**src/rtl/pulse_meter.sv**
```systemverilog
// Receive-side checker for a periodic pulse train: measures high width and period,
// compares them against expected values, and tracks lock, mismatch, loss of signal and overflow.
module pulse_meter #(
   parameter int unsigned CNT_W      = 16,
   parameter int unsigned EXP_HIGH   = 19,
   parameter int unsigned EXP_PERIOD = 200,
   parameter int unsigned TOL        = 1,
   parameter int unsigned LOCK_CNT   = 4,
   parameter int unsigned TIMEOUT    = 1024
) (
   input  logic             clk,
   input  logic             rst,
   input  logic             pulse_in,
   output logic [CNT_W-1:0] width_o,
   output logic [CNT_W-1:0] period_o,
   output logic             meas_valid,
   output logic             locked,
   output logic             mismatch,
   output logic             timeout,
   output logic             ovf
);

   typedef enum logic [1:0] {StIdle, StHigh, StLow} state_e;

   localparam int unsigned      McW     = $clog2(LOCK_CNT + 1);
   localparam logic [McW-1:0]   McOne   = McW'(1);
   localparam logic [McW-1:0]   LockMax = McW'(LOCK_CNT);
   localparam logic [CNT_W-1:0] CntOne  = CNT_W'(1);
   localparam logic [CNT_W-1:0] CntMax  = '1;

   state_e           state_q;
   logic             s1_q, s2_q, prev_q;
   logic [CNT_W-1:0] per_cnt_q, hi_cnt_q;
   logic [McW-1:0]   match_cnt_q;

   logic rise, per_sat, hi_sat, per_expired, is_match;

   // Differences are taken one bit wider than the counters so they never wrap.
   function automatic logic within_tol(input logic [CNT_W-1:0] val, input int unsigned target);
      logic [CNT_W:0] v, t, d;
      v = {1'b0, val};
      t = (CNT_W+1)'(target);
      d = (v >= t) ? v - t : t - v;
      return d <= (CNT_W+1)'(TOL);
   endfunction

   always_comb begin
      rise        = s2_q & ~prev_q;
      per_sat     = (per_cnt_q == CntMax);
      hi_sat      = (hi_cnt_q == CntMax);
      per_expired = (64'(per_cnt_q) == 64'(TIMEOUT));
      is_match    = within_tol(hi_cnt_q, EXP_HIGH) && within_tol(per_cnt_q, EXP_PERIOD);
   end

   always_ff @(posedge clk) begin
      if (rst) begin
         state_q     <= StIdle;
         s1_q        <= 1'b0;
         s2_q        <= 1'b0;
         prev_q      <= 1'b0;
         per_cnt_q   <= '0;
         hi_cnt_q    <= '0;
         match_cnt_q <= '0;
         width_o     <= '0;
         period_o    <= '0;
         meas_valid  <= 1'b0;
         locked      <= 1'b0;
         mismatch    <= 1'b0;
         timeout     <= 1'b0;
         ovf         <= 1'b0;
      end else begin
         s1_q       <= pulse_in;
         s2_q       <= s1_q;
         prev_q     <= s2_q;
         meas_valid <= 1'b0;
         mismatch   <= 1'b0;
         timeout    <= 1'b0;
         unique case (state_q)
            StIdle: begin
               // First edge after reset or loss of signal only starts a measurement.
               if (rise) begin
                  per_cnt_q <= CntOne;
                  hi_cnt_q  <= CntOne;
                  state_q   <= StHigh;
               end
            end
            StHigh, StLow: begin
               if (rise) begin
                  width_o    <= hi_cnt_q;
                  period_o   <= per_cnt_q;
                  meas_valid <= 1'b1;
                  if (is_match) begin
                     if (match_cnt_q >= LockMax - McOne) begin
                        match_cnt_q <= LockMax;
                        locked      <= 1'b1;
                     end else begin
                        match_cnt_q <= match_cnt_q + McOne;
                     end
                  end else begin
                     match_cnt_q <= '0;
                     locked      <= 1'b0;
                     mismatch    <= 1'b1;
                  end
                  per_cnt_q <= CntOne;
                  hi_cnt_q  <= CntOne;
                  state_q   <= StHigh;
               end else if (per_expired) begin
                  timeout     <= 1'b1;
                  locked      <= 1'b0;
                  match_cnt_q <= '0;
                  state_q     <= StIdle;
               end else begin
                  if (per_sat) ovf <= 1'b1;
                  else         per_cnt_q <= per_cnt_q + CntOne;
                  if (state_q == StHigh) begin
                     if (!s2_q)       state_q <= StLow;
                     else if (hi_sat) ovf <= 1'b1;
                     else             hi_cnt_q <= hi_cnt_q + CntOne;
                  end
               end
            end
            default: state_q <= StIdle;
         endcase
      end
   end

endmodule

```
**config.mk**
```make
export PLATFORM = asap7
export DESIGN_NAME = pulse_meter
export DESIGN_NICKNAME = d
export VERILOG_FILES = /design/src/rtl/pulse_meter.sv
export SDC_FILE = /design/constraint.sdc
export NUM_CORES = 1
export LEC_CHECK = 0
export ABC_AREA = 1
export ABC_CLOCK_PERIOD_IN_PS = 402
export BUFFER_PORTS_ARGS = -buffer_cell BUFx2_ASAP7_75t_R
export CORE_ASPECT_RATIO = 2
export CORE_UTILIZATION = 60
export CORNER = BC
export CTS_BUF_LIST = BUFx8_ASAP7_75t_R
export CTS_CLUSTER_SIZE = 12
export DETAILED_ROUTE_END_ITERATION = 7
export MAX_ROUTING_LAYER = M5
export PLACE_DENSITY = 0.92
export SLEW_MARGIN = 20
export SYNTH_ARGS = -nofsm -noshare
export SYNTH_HDL_FRONTEND = slang
export SYNTH_SLANG_ARGS = --single-unit
```
**constraint.sdc**
```tcl
# times in ps, capacitances in fF
create_clock -name clk -period 402 [get_ports clk]
set_clock_uncertainty 5 [all_clocks]
set_input_delay 120.6 -clock clk [delete_from_list [all_inputs] [get_ports clk]]
set_output_delay 120.6 -clock clk [all_outputs]
set_load 3 [all_outputs]
```
# ---- Word level (Yosys, flattened, before mapping)
# Cells that the tools add are included.
# Widths: inputs -> output; s select.
dict set report totals {
  register_bits 77
  out_inout_bits 37
  inputBits 3
  word_cells 94
}
dict set report classes {
  bitwise_logic 5
  add_sub_neg 7
  n_lt_le_gt_ge 5
  eq_ne 14
  muxes 34
  n_reduce_logical 15
}
# cell n
set op_table {}
lappend op_table {{$mux 16} 9}
lappend op_table {{$pmux 16 s2} 2}
lappend op_table {{$le 17x1->1 const B} 2}
lappend op_table {{$mux 17} 2}
lappend op_table {{$add 16x1->16 const B} 2}
lappend op_table {{$eq 16x16->1 const B} 2}
lappend op_table {{$sub 16x5->17 const B} 1}
lappend op_table {{$sub 16x8->17 const B} 1}
lappend op_table {{$sub 5x16->17 const A} 1}
lappend op_table {{$sub 8x16->17 const A} 1}
lappend op_table {{$eq 16x11->1 const B} 1}
lappend op_table {{$ge 16x5->1 const B} 1}
lappend op_table {{$ge 16x8->1 const B} 1}
lappend op_table {{$ne 3x3->1 const B} 5}
lappend op_table {{$mux 3} 4}
lappend op_table {{$mux 1} 11}
lappend op_table {{$mux 2} 5}
lappend op_table {{$reduce_and 3->1} 3}
lappend op_table {{$ne 4x4->1 const B} 2}
lappend op_table {{$reduce_and 6->1} 1}
lappend op_table {{$reduce_or 3->1} 2}
lappend op_table {{$not 1->1} 4}
lappend op_table {{$pmux 2 s2} 1}
lappend op_table {{$reduce_and 2->1} 2}
lappend op_table {{12 further kinds} 14}

# ---- Longest topological paths before layout
# Gate-level depths: netlist of the first run.
dict set report depth {
  depth_word 7
  ltp_mapped 16
  ltp_nobuf 15
}

# ---- Worst setup path after synthesis of the first run
# No wires, ideal clock.
dict set report synth_path {
  path_kind {reg2reg}
  from {register per_cnt_q[3]}
  to {register per_cnt_q[9]}
  arrival_time_ps 270.1
  n_path_buf 1
  slack_ps 113.0
  path_stages_with_launch 13
  t_required_ps 383.1
  setup_time_ps 13.9
  cell_sequence {DFFHQNx1 INVx6 AND3x2 AND3x4 AND3x2 NAND2x1 OR2x2 NOR3x1 NAND3x1 NAND2x2 BUFx6f NAND2x1 AOI21x1}
}
dict set report synth_via {
  elab_chain_cells 5
  word_cells_on_any_way 10
  classes_between {add/sub (1); eq/ne (4); mux (4); reduce/logical (1)}
}
# element line_no
set synth_lines {}
lappend synth_lines {{from (decl)} 33} ;# logic [CNT_W-1:0] per_cnt_q, hi_cnt_q;
lappend synth_lines {{from (signal assigned)} 82} ;# per_cnt_q <= CntOne;
lappend synth_lines {{from (signal assigned)} 104} ;# per_cnt_q <= CntOne;
lappend synth_lines {{from (signal assigned)} 114} ;# else per_cnt_q <= per_cnt_q + CntOne;
lappend synth_lines {{$add 16x1->16} 114}
lappend synth_lines {{$mux 16} 113} ;# if (per_sat) ovf <= 1'b1;
lappend synth_lines {{$mux 16} 107} ;# end else if (per_expired) begin
lappend synth_lines {{$mux 16} 88} ;# if (rise) begin
lappend synth_lines {{$pmux 16 s2} 78} ;# unique case (state_q)
# Parallel ways exist; a longest one is shown, timed or not. The select of a mux whose other input is x is not followed.
# A chain may end at the register's enable or synchronous reset.

# ---- Final worst setup path of the first run
dict set report layout_path {
  from {register per_cnt_q[1]}
  to {register per_cnt_q[3]}
}
# The elaborated chain is that of the path after synthesis.

==> results.txt, run 1 <==
top_reg_cell synth: DFFHQNx1
Num CTS Buffers: 9
CTS Hold Bufs: 0
CP required: 424 ps
initial core utilization: 61.0%
gp weighted congestion: 0.689
crit path launch type: flip-flop
drt pass-1 iters: 6
Worst-Skew Late Latency: 42 ps
CTS root buffer: BUFx8
DRC Markers: 0
CTS sink count: 77
Resize count post-CTS: 0
IO Count: 40
Final ANT Viol Nets: 0
final setup TNS: 0 ps
Hold Crit Start: s1_q$_SDFF_PP0_
NetSw: 158 uW
core area: 123 um^2
Total GRT Usage: 13.4%
largest net degree at the start of global routing: 40
final worst path period need: 320 ps
FMAX: 3.12 GHz
crit path capture type: flip-flop
Nets: 656
crit path kind: flip-flop to flip-flop
Sequential Power Share: 51.1%
Routed WL per cell: 1.85 um
detailed-route vias per instance: 6.66
ys async rst share: 0%
TritonCTS clock tree: done
Slew HR: 46.7%
area delta synth->final: 8.42%
most frequent cells in the layout: 86 x INVx1, 77 x DFFHQNx1, 72 x OA21x2, 64 x NAND2x1, 59 x NOR2x1
endpoints failing setup: 0
CP max FO: 16
die height: 17.8 um
CTS HTree Levels: 3
synth unique cells: 38
hold path cells: 1
period utilization: 79.7%
DR vias: 5,151
Worst Tran Pin Value: 170 ps
Cell Rows: 58
Final Cell Area: 81.7 um^2
Hold WC Path Type: flip-flop to flip-flop
number of global-route vias before repair: 5,173
GRT overflow: 0
Clock Pin Slew Worst Setup and Hold Paths: 14 ps
average cell area after synthesis: 0.121 um^2
endpoints failing hold: 0
outcome: finished, final reports clean
first-pass GRT wire length: 2.37 mm
RSZ-0062 raised after global routing: no
reg-to-reg endpoint: per_cnt_q[3]$_SDFFE_PP0P_
Crit. Startpoint: per_cnt_q[1]$_SDFFE_PP0P_
R2R setup slack: 82 ps
placed inst area: 79.5 um^2
top cells by area, synth: DFFHQNx1 30%, OA21x2 9.8%, OAI21x1 8.0%
Clock Path Buffers: 2
commonest non-fill, non-tap cell in the layout: INVx1
Reg2Reg Depth: 11
Net Count, Synth: 627
Ys Warns: 1
Logic pwr share: 8.8%
WL final: 1.43 mm
top cell type's share of synthesized area: 29.8%
PortBufs: 39
share of layout cells above drive strength 1: 31.5%
LEAKAGE: 55.3 nW
top cell type by total area after synthesis: DFFHQNx1
sequential share of the synthesized area: 29.8%
Clk pwr share: 40.2%
WHS Endpoint: s2_q$_SDFF_PP0_
#FFs+latches synth: 77
PwrDens: 7080 mW/mm^2
Max Cap Violations: 0
Reg2Reg Launch Point: per_cnt_q[1]$_SDFFE_PP0P_
die area: 177 um^2
hpwl dp: 1.12 mm
Cells after Synth: 624
Critical Path AT: 343 ps
die width: 9.92 um
Net Sw Frac: 27.3%
Antenna Cells: 0
Final Slew Violations: 0
Synth Cell Area: 75.4 um^2
maximum VDD drop: 3320 uV
P_int: 420 uW
initial DRC count: 90
Post-CTS Setup Repair Bufs: 0
cell usage after synthesis (12+ instances only):
library cell / count
AOI21x1: 50
NAND2x2: 20
NAND3x1: 15
OAI21x1: 52
AO21x1: 12
INVx1: 85
XOR2x2: 12
AND3x1: 13
AND2x2: 19
OA21x2: 72
NAND2x1: 64
NOR2x1: 59
DFFHQNx1: 77
BUFx2: 21
sequential cells by signal (all words and copies together) (netlist names), 2 cells and up:
name	count
hi_cnt_q	16
match_cnt_q	3
per_cnt_q	16
period_o	16
state_q	2
width_o	16
final cells by class:
class                   count  area, um^2
repair buffers             46        3.46
clock buffers               9        1.57
inverters                  93        4.33
clock inverters             7       0.627
flip-flops and latches     77        22.5
multi-input cells         426        45.9
fillers                   603        41.8
well taps                 116        3.38
power by group through the flow:
stage               registers, mW  clock network (mW)  logic [mW]
finish                      0.295               0.232      0.0508
global placement            0.305                   0      0.0497
CTS                         0.296               0.234      0.0507
detailed placement          0.305                   0      0.0505
global route                0.296               0.242      0.0524
floorplan                   0.305                   0      0.0472
stage by stage:
step / cells / util [%] / hold WS [ps] / worst slack (ps) / power (mW)
2_1_floorplan: 624 / - / 27.5 / 113 / 0.352
3_3_place_gp: 758 / 64.4 / 28.5 / 95.6 / 0.355
3_5_place_dp: 758 / 64.4 / 29.6 / 87.3 / 0.356
4_1_cts: 774 / 66.2 / 29.4 / 86.2 / 0.580
5_1_grt: 774 / 66.2 / 30.9 / 73.5 / 0.590
6_report: 774 / 66.2 / 30.1 / 81.7 / 0.579
metal layers:
metal  vias to the layer above  track usage [%]  routed length, um
M3                         225             26.2                883
M1                        2076                -                  -
M4                          66             2.02                 73
M2                        2784             16.4                405
M7                           -                -                  0
M5                           0             4.08                 69
M6                           0                -                  0
cells by family after synthesis:
family | Yosys count | share of synthesized area (%)
buf+inv | 121 | 9.32
simple gates | 223 | 30.3
xor+xnor | 14 | 2.98
flops | 77 | 29.8
compound gates | 189 | 27.6
critical path, stage by stage, from the launching register on:
cell and delay (ps):
DFFHQNx1 47, NOR2x1 21, AND3x2 33, AND3x4 26, AND3x2 26, NAND2x1 12
OR2x2 25, NOR3x1 16, NAND3x1 17, NAND2x2 44, NAND2x1 15, AOI21x1 11
worst max path at each step:
stage | slack [ps] | endpoint | depth (start not counted)
2_1_floorplan | 113 | per_cnt_q[9]$_SDFFE_PP0P_ | 12
3_3_place_gp | 96 | per_cnt_q[0]$_SDFFE_PP0P_ | 11
3_5_place_dp | 87 | per_cnt_q[0]$_SDFFE_PP0P_ | 11
4_1_cts | 86 | hi_cnt_q[3]$_SDFFE_PP0P_ | 11
5_1_grt | 74 | hi_cnt_q[3]$_SDFFE_PP0P_ | 11
6_report | 82 | per_cnt_q[3]$_SDFFE_PP0P_ | 11
No activity file was read; power rests on OpenSTA's default activity.
==> run 2: changes to the inputs <==
==> config.mk (replaced) <==
export PLATFORM = asap7
export DESIGN_NAME = pulse_meter
export DESIGN_NICKNAME = d
export VERILOG_FILES = /design/src/rtl/pulse_meter.sv
export SDC_FILE = /design/constraint.sdc
export NUM_CORES = 1
export LEC_CHECK = 0
export ABC_AREA = 0
export ABC_CLOCK_PERIOD_IN_PS = 260
export BUFFER_PORTS_ARGS = -buffer_cell BUFx2_ASAP7_75t_R
export CORE_ASPECT_RATIO = 2
export CORE_UTILIZATION = 56
export CORNER = BC
export CTS_BUF_LIST = BUFx8_ASAP7_75t_R
export CTS_CLUSTER_SIZE = 12
export DETAILED_ROUTE_END_ITERATION = 7
export MAX_ROUTING_LAYER = M5
export PLACE_DENSITY = 0.91
export SLEW_MARGIN = 20
export SYNTH_ARGS = -nofsm -noshare
export SYNTH_HDL_FRONTEND = slang
export SYNTH_SLANG_ARGS = --single-unit
==> constraint.sdc (replaced) <==
# times in ps, capacitances in fF
create_clock -name clk -period 260 [get_ports clk]
set_clock_uncertainty 5 [all_clocks]
set_input_delay 78 -clock clk [delete_from_list [all_inputs] [get_ports clk]]
set_output_delay 78 -clock clk [all_outputs]
set_load 3 [all_outputs]
==> results.txt, run 2 <==
outcome: finished, final reports clean
CP max stage cell: DFFHQNx1
Cells after Synth: 527 (-16%)
Clock Pin Slew Worst Setup and Hold Paths: 13 ps (about the same)
Hold WC Path Type: flip-flop to flip-flop
CTS sink count: 77 (unchanged)
area delta synth->final: 17.3%
final worst path period need: 258 ps (-61.8 ps)
most frequent cells in the layout: 76 x DFFHQNx1, 74 x INVx1, 70 x BUFx3, 39 x AO21x1, 39 x BUFx2
hold path cells: 1 (unchanged)
die area: 165 um^2 (-7.1%)
reg-to-reg endpoint: locked$_SDFFE_PP0P_
Final ANT Viol Nets: 0 (unchanged)
Critical Path AT: 287 ps (-55 ps)
endpoints failing hold: 0 (unchanged)
WL final: 1.43 mm (-0.14%)
worst path cell trace: BUFx3 -> OA211x2 -> OR2x2 -> MAJx2 -> AND5x1 -> AND5x1 -> AND5x1 -> OA211x2
IO Count: 40 (unchanged)
die height: 17.2 um (-3.8%)
gp weighted congestion: 0.628 (-8.8%)
crit-path max cell delay: 42 ps (-5 ps)
multi-input combinational cell area: 34.6 um^2 (-25%)
Worst Tran Pin Value: 96.1 ps (-74.3 ps)
sequential share of the synthesized area: 34.9% (+5.1 points)
average cell area after synthesis: 0.122 um^2 (+1.2%)
ys async rst share: 0% (unchanged)
xor/xnor share of the synthesized area: 1.49% (-1.5 points)
top cell type by total area after synthesis: DFFHQNx1
first-pass GRT wire length: 2.22 mm (-6.7%)
most common cell in the synthesized netlist: DFFHQNx1
NetSw: 216 uW (+37%)
Compound-Gate Fraction of Synth Area: 28.0% (+0.48 points)
adder-cell share of the synthesized area: 0.204% (+0.20 points)
#FFs+latches synth: 77 (unchanged)
number of global-route vias before repair: 4,782 (-7.6%)
synth unique cells: 37 (-2.6%)
initial DRC count: 62 (-31%)
top cell type's share of synthesized area: 34.9% (+5.1 points)
GRT overflow: 0 (unchanged)
Max Cap Violations: 0 (unchanged)
Sequential Power Share: 50.6% (-0.5 points)
Logic pwr share: 7.1% (-1.7 points)
kind of cell adding the most delay to the critical path: simple AND/OR/NAND/NOR gates
Final Worst Setup Slack: 1.52 ps (-80.2 ps)
DP Cell Count: 688 (-9.2%)
Crit path top cell by count: AND5x1
top cells by area, synth: DFFHQNx1 35%, OAI22x1 7.2%, BUFx2 5.3%
post-layout util: 67.8% (+1.6 points)
commonest non-fill, non-tap cell in the layout: DFFHQNx1
maximum VDD drop: 4150 uV (+25%)
Routed WL per cell: 2.00 um (+8.3%)
P_int: 674 uW (+60%)
Worst-Skew Late Latency: 42 ps (about the same)
DR vias: 5,029 (-2.4%)
Filler cells: 555 (-8.0%)
CP max FO: 4 (-12)
Clock Path Buffers: 2 (unchanged)
Num CTS Buffers: 9 (unchanged)
CTS Hold Bufs: 0 (unchanged)
Final Slew Violations: 0 (unchanged)
core area: 111 um^2 (-9.7%)
endpoints failing setup: 0 (unchanged)
detailed-route vias per instance: 7.04 (+5.8%)
placed inst area: 72.2 um^2 (-9.2%)
Reg2Reg Depth: 8 (-3)
most frequent cells after synthesis: 77 x DFFHQNx1, 74 x INVx1, 47 x BUFx2, 39 x AO21x1, 32 x OAI22x1
die width: 9.58 um (-3.4%)
PortBufs: 39 (unchanged)
Pwr Total: 891 uW (+54%)
Net Count, Synth: 530 (-15%)
share of layout cells above drive strength 1: 35.8% (+4.3 points)
crit path launch type: flip-flop
Total GRT Usage: 13.8% (+0.45 points)
Nets: 602 (-8.2%)
LEAKAGE: 53.8 nW (-2.7%)
TritonCTS clock tree: done
top_reg_cell synth: DFFHQNx1
DRC Markers: 0 (unchanged)
initial core utilization: 57.8% (-3.3 points)
Net Sw Frac: 24.3% (-3.0 points)
period utilization: 99.4% (+20 points)
largest net degree at the start of global routing: 25 (-38%)
Clk pwr share: 42.3% (+2.1 points)
main combinational cell family by area after synthesis: compound AO/OA/AOI/OAI gates
Synth Cell Area: 64.4 um^2 (-15%)
Slew HR: 70.0% (+23 points)
hpwl dp: 1.08 mm (-3.3%)
Ys Warns: 1 (unchanged)
CTS HTree Levels: 3 (unchanged)
R2R setup slack: 2 ps (-80 ps)
Hold Crit Start: s1_q$_SDFF_PP0_
crit path capture type: flip-flop
Antenna Cells: 0 (unchanged)
PwrDens: 11,800 mW/mm^2 (+67%)
final cell count without fillers: 714 (-7.8%)
Min Hold Slack: 27.9 ps (-2.20 ps)
Setup WS pre-CTS: -2.26 ps (-89.6 ps)
Register Area: 22.5 um^2 (about the same)
Reg2Reg Launch Point: hi_cnt_q[1]$_SDFFE_PP0P_
CTS root buffer: BUFx8
Final Cell Area: 75.5 um^2 (-7.5%)
RSZ-0062 raised after global routing: yes
WHS Endpoint: s2_q$_SDFF_PP0_
Cell Rows: 55 (-5.2%)
Bufs and invs on worst path: 1 (+1)
FMAX: 3.87 GHz (+24%)
crit path kind: flip-flop to flip-flop
drt pass-1 iters: 4 (-2)
simple-gate share of the synthesized area: 23.6% (-6.7 points)
CP required: 289 ps (-136 ps)
final setup TNS: 0 ps (unchanged)
## run 2: cell count changes after synthesis, sizes merged, moves of 19 or more
cell and change:
AOI21 -23, OR3 +22, INV -19, BUF +27
OAI21 -39, OA21 -50, OAI22 +32, AO21 +26
NAND2 -61, NOR2 -46
## run 2: cells by family after synthesis
kind of cell,Yosys count
and+or+nand+nor,158
buffers and inverters,129
xor gates and xnor gates,6
DFF,77
adders and majority gates,1
AOI/OAI and AO/OA,156
## run 2: worst max-delay path by stage
stage | cells after the start | end | slack [ps] | start
final | 8 | locked$_SDFFE_PP0P_ | 2 | hi_cnt_q[1]$_SDFFE_PP0P_
after global routing | 7 | per_cnt_q[14]$_SDFFE_PP0P_ | -1 | per_cnt_q[4]$_SDFFE_PP0P_
after CTS | 7 | hi_cnt_q[3]$_SDFFE_PP0P_ | 2 | hi_cnt_q[10]$_SDFFE_PP0P_
after detailed placement | 7 | locked$_SDFFE_PP0P_ | -2 | per_cnt_q[5]$_SDFFE_PP0P_
after global placement | 7 | locked$_SDFFE_PP0P_ | -0.5 | per_cnt_q[5]$_SDFFE_PP0P_
after floorplan | 9 | per_cnt_q[0]$_SDFFE_PP0P_ | -17 | per_cnt_q[1]$_SDFFE_PP0P_
## run 2: power by group through the flow
stage	clock network [mW]	logic, mW	registers [mW]
4_1_cts	0.376	0.0612	0.451
3_5_place_dp	0	0.0586	0.466
2_1_floorplan	0	0.0523	0.464
6_report	0.377	0.0637	0.450
5_1_grt	0.390	0.0653	0.450
3_3_place_gp	0	0.0575	0.465
## run 2: area by class of cell
class	count	share of cell area [%]
clock buffers	11	2.55
clock inverters	5	0.540
inverters	74	4.28
multi-input cells	323	45.8
flip-flops and latches	77	29.7
well taps	110	4.25
repair buffers	114	12.8
## run 2: routing by layer
layer,routed length (um),global-route usage [%],up-vias
M7,0,-,-
M6,0,-,0
M3,863,26.9,320
M5,71,3.28,0
M1,-,-,1975
M4,100,2.40,72
M2,396,17.5,2662
## run 2: repair_timing
action / in CTS / in global routing
setup buffers: 4 / 4
setup endpoints to repair: 11 / 15
hold endpoints to repair: 0 / 0
cloned: 0 / 2
gates resized for setup: 2 / 3
pin swaps: 1 / 6
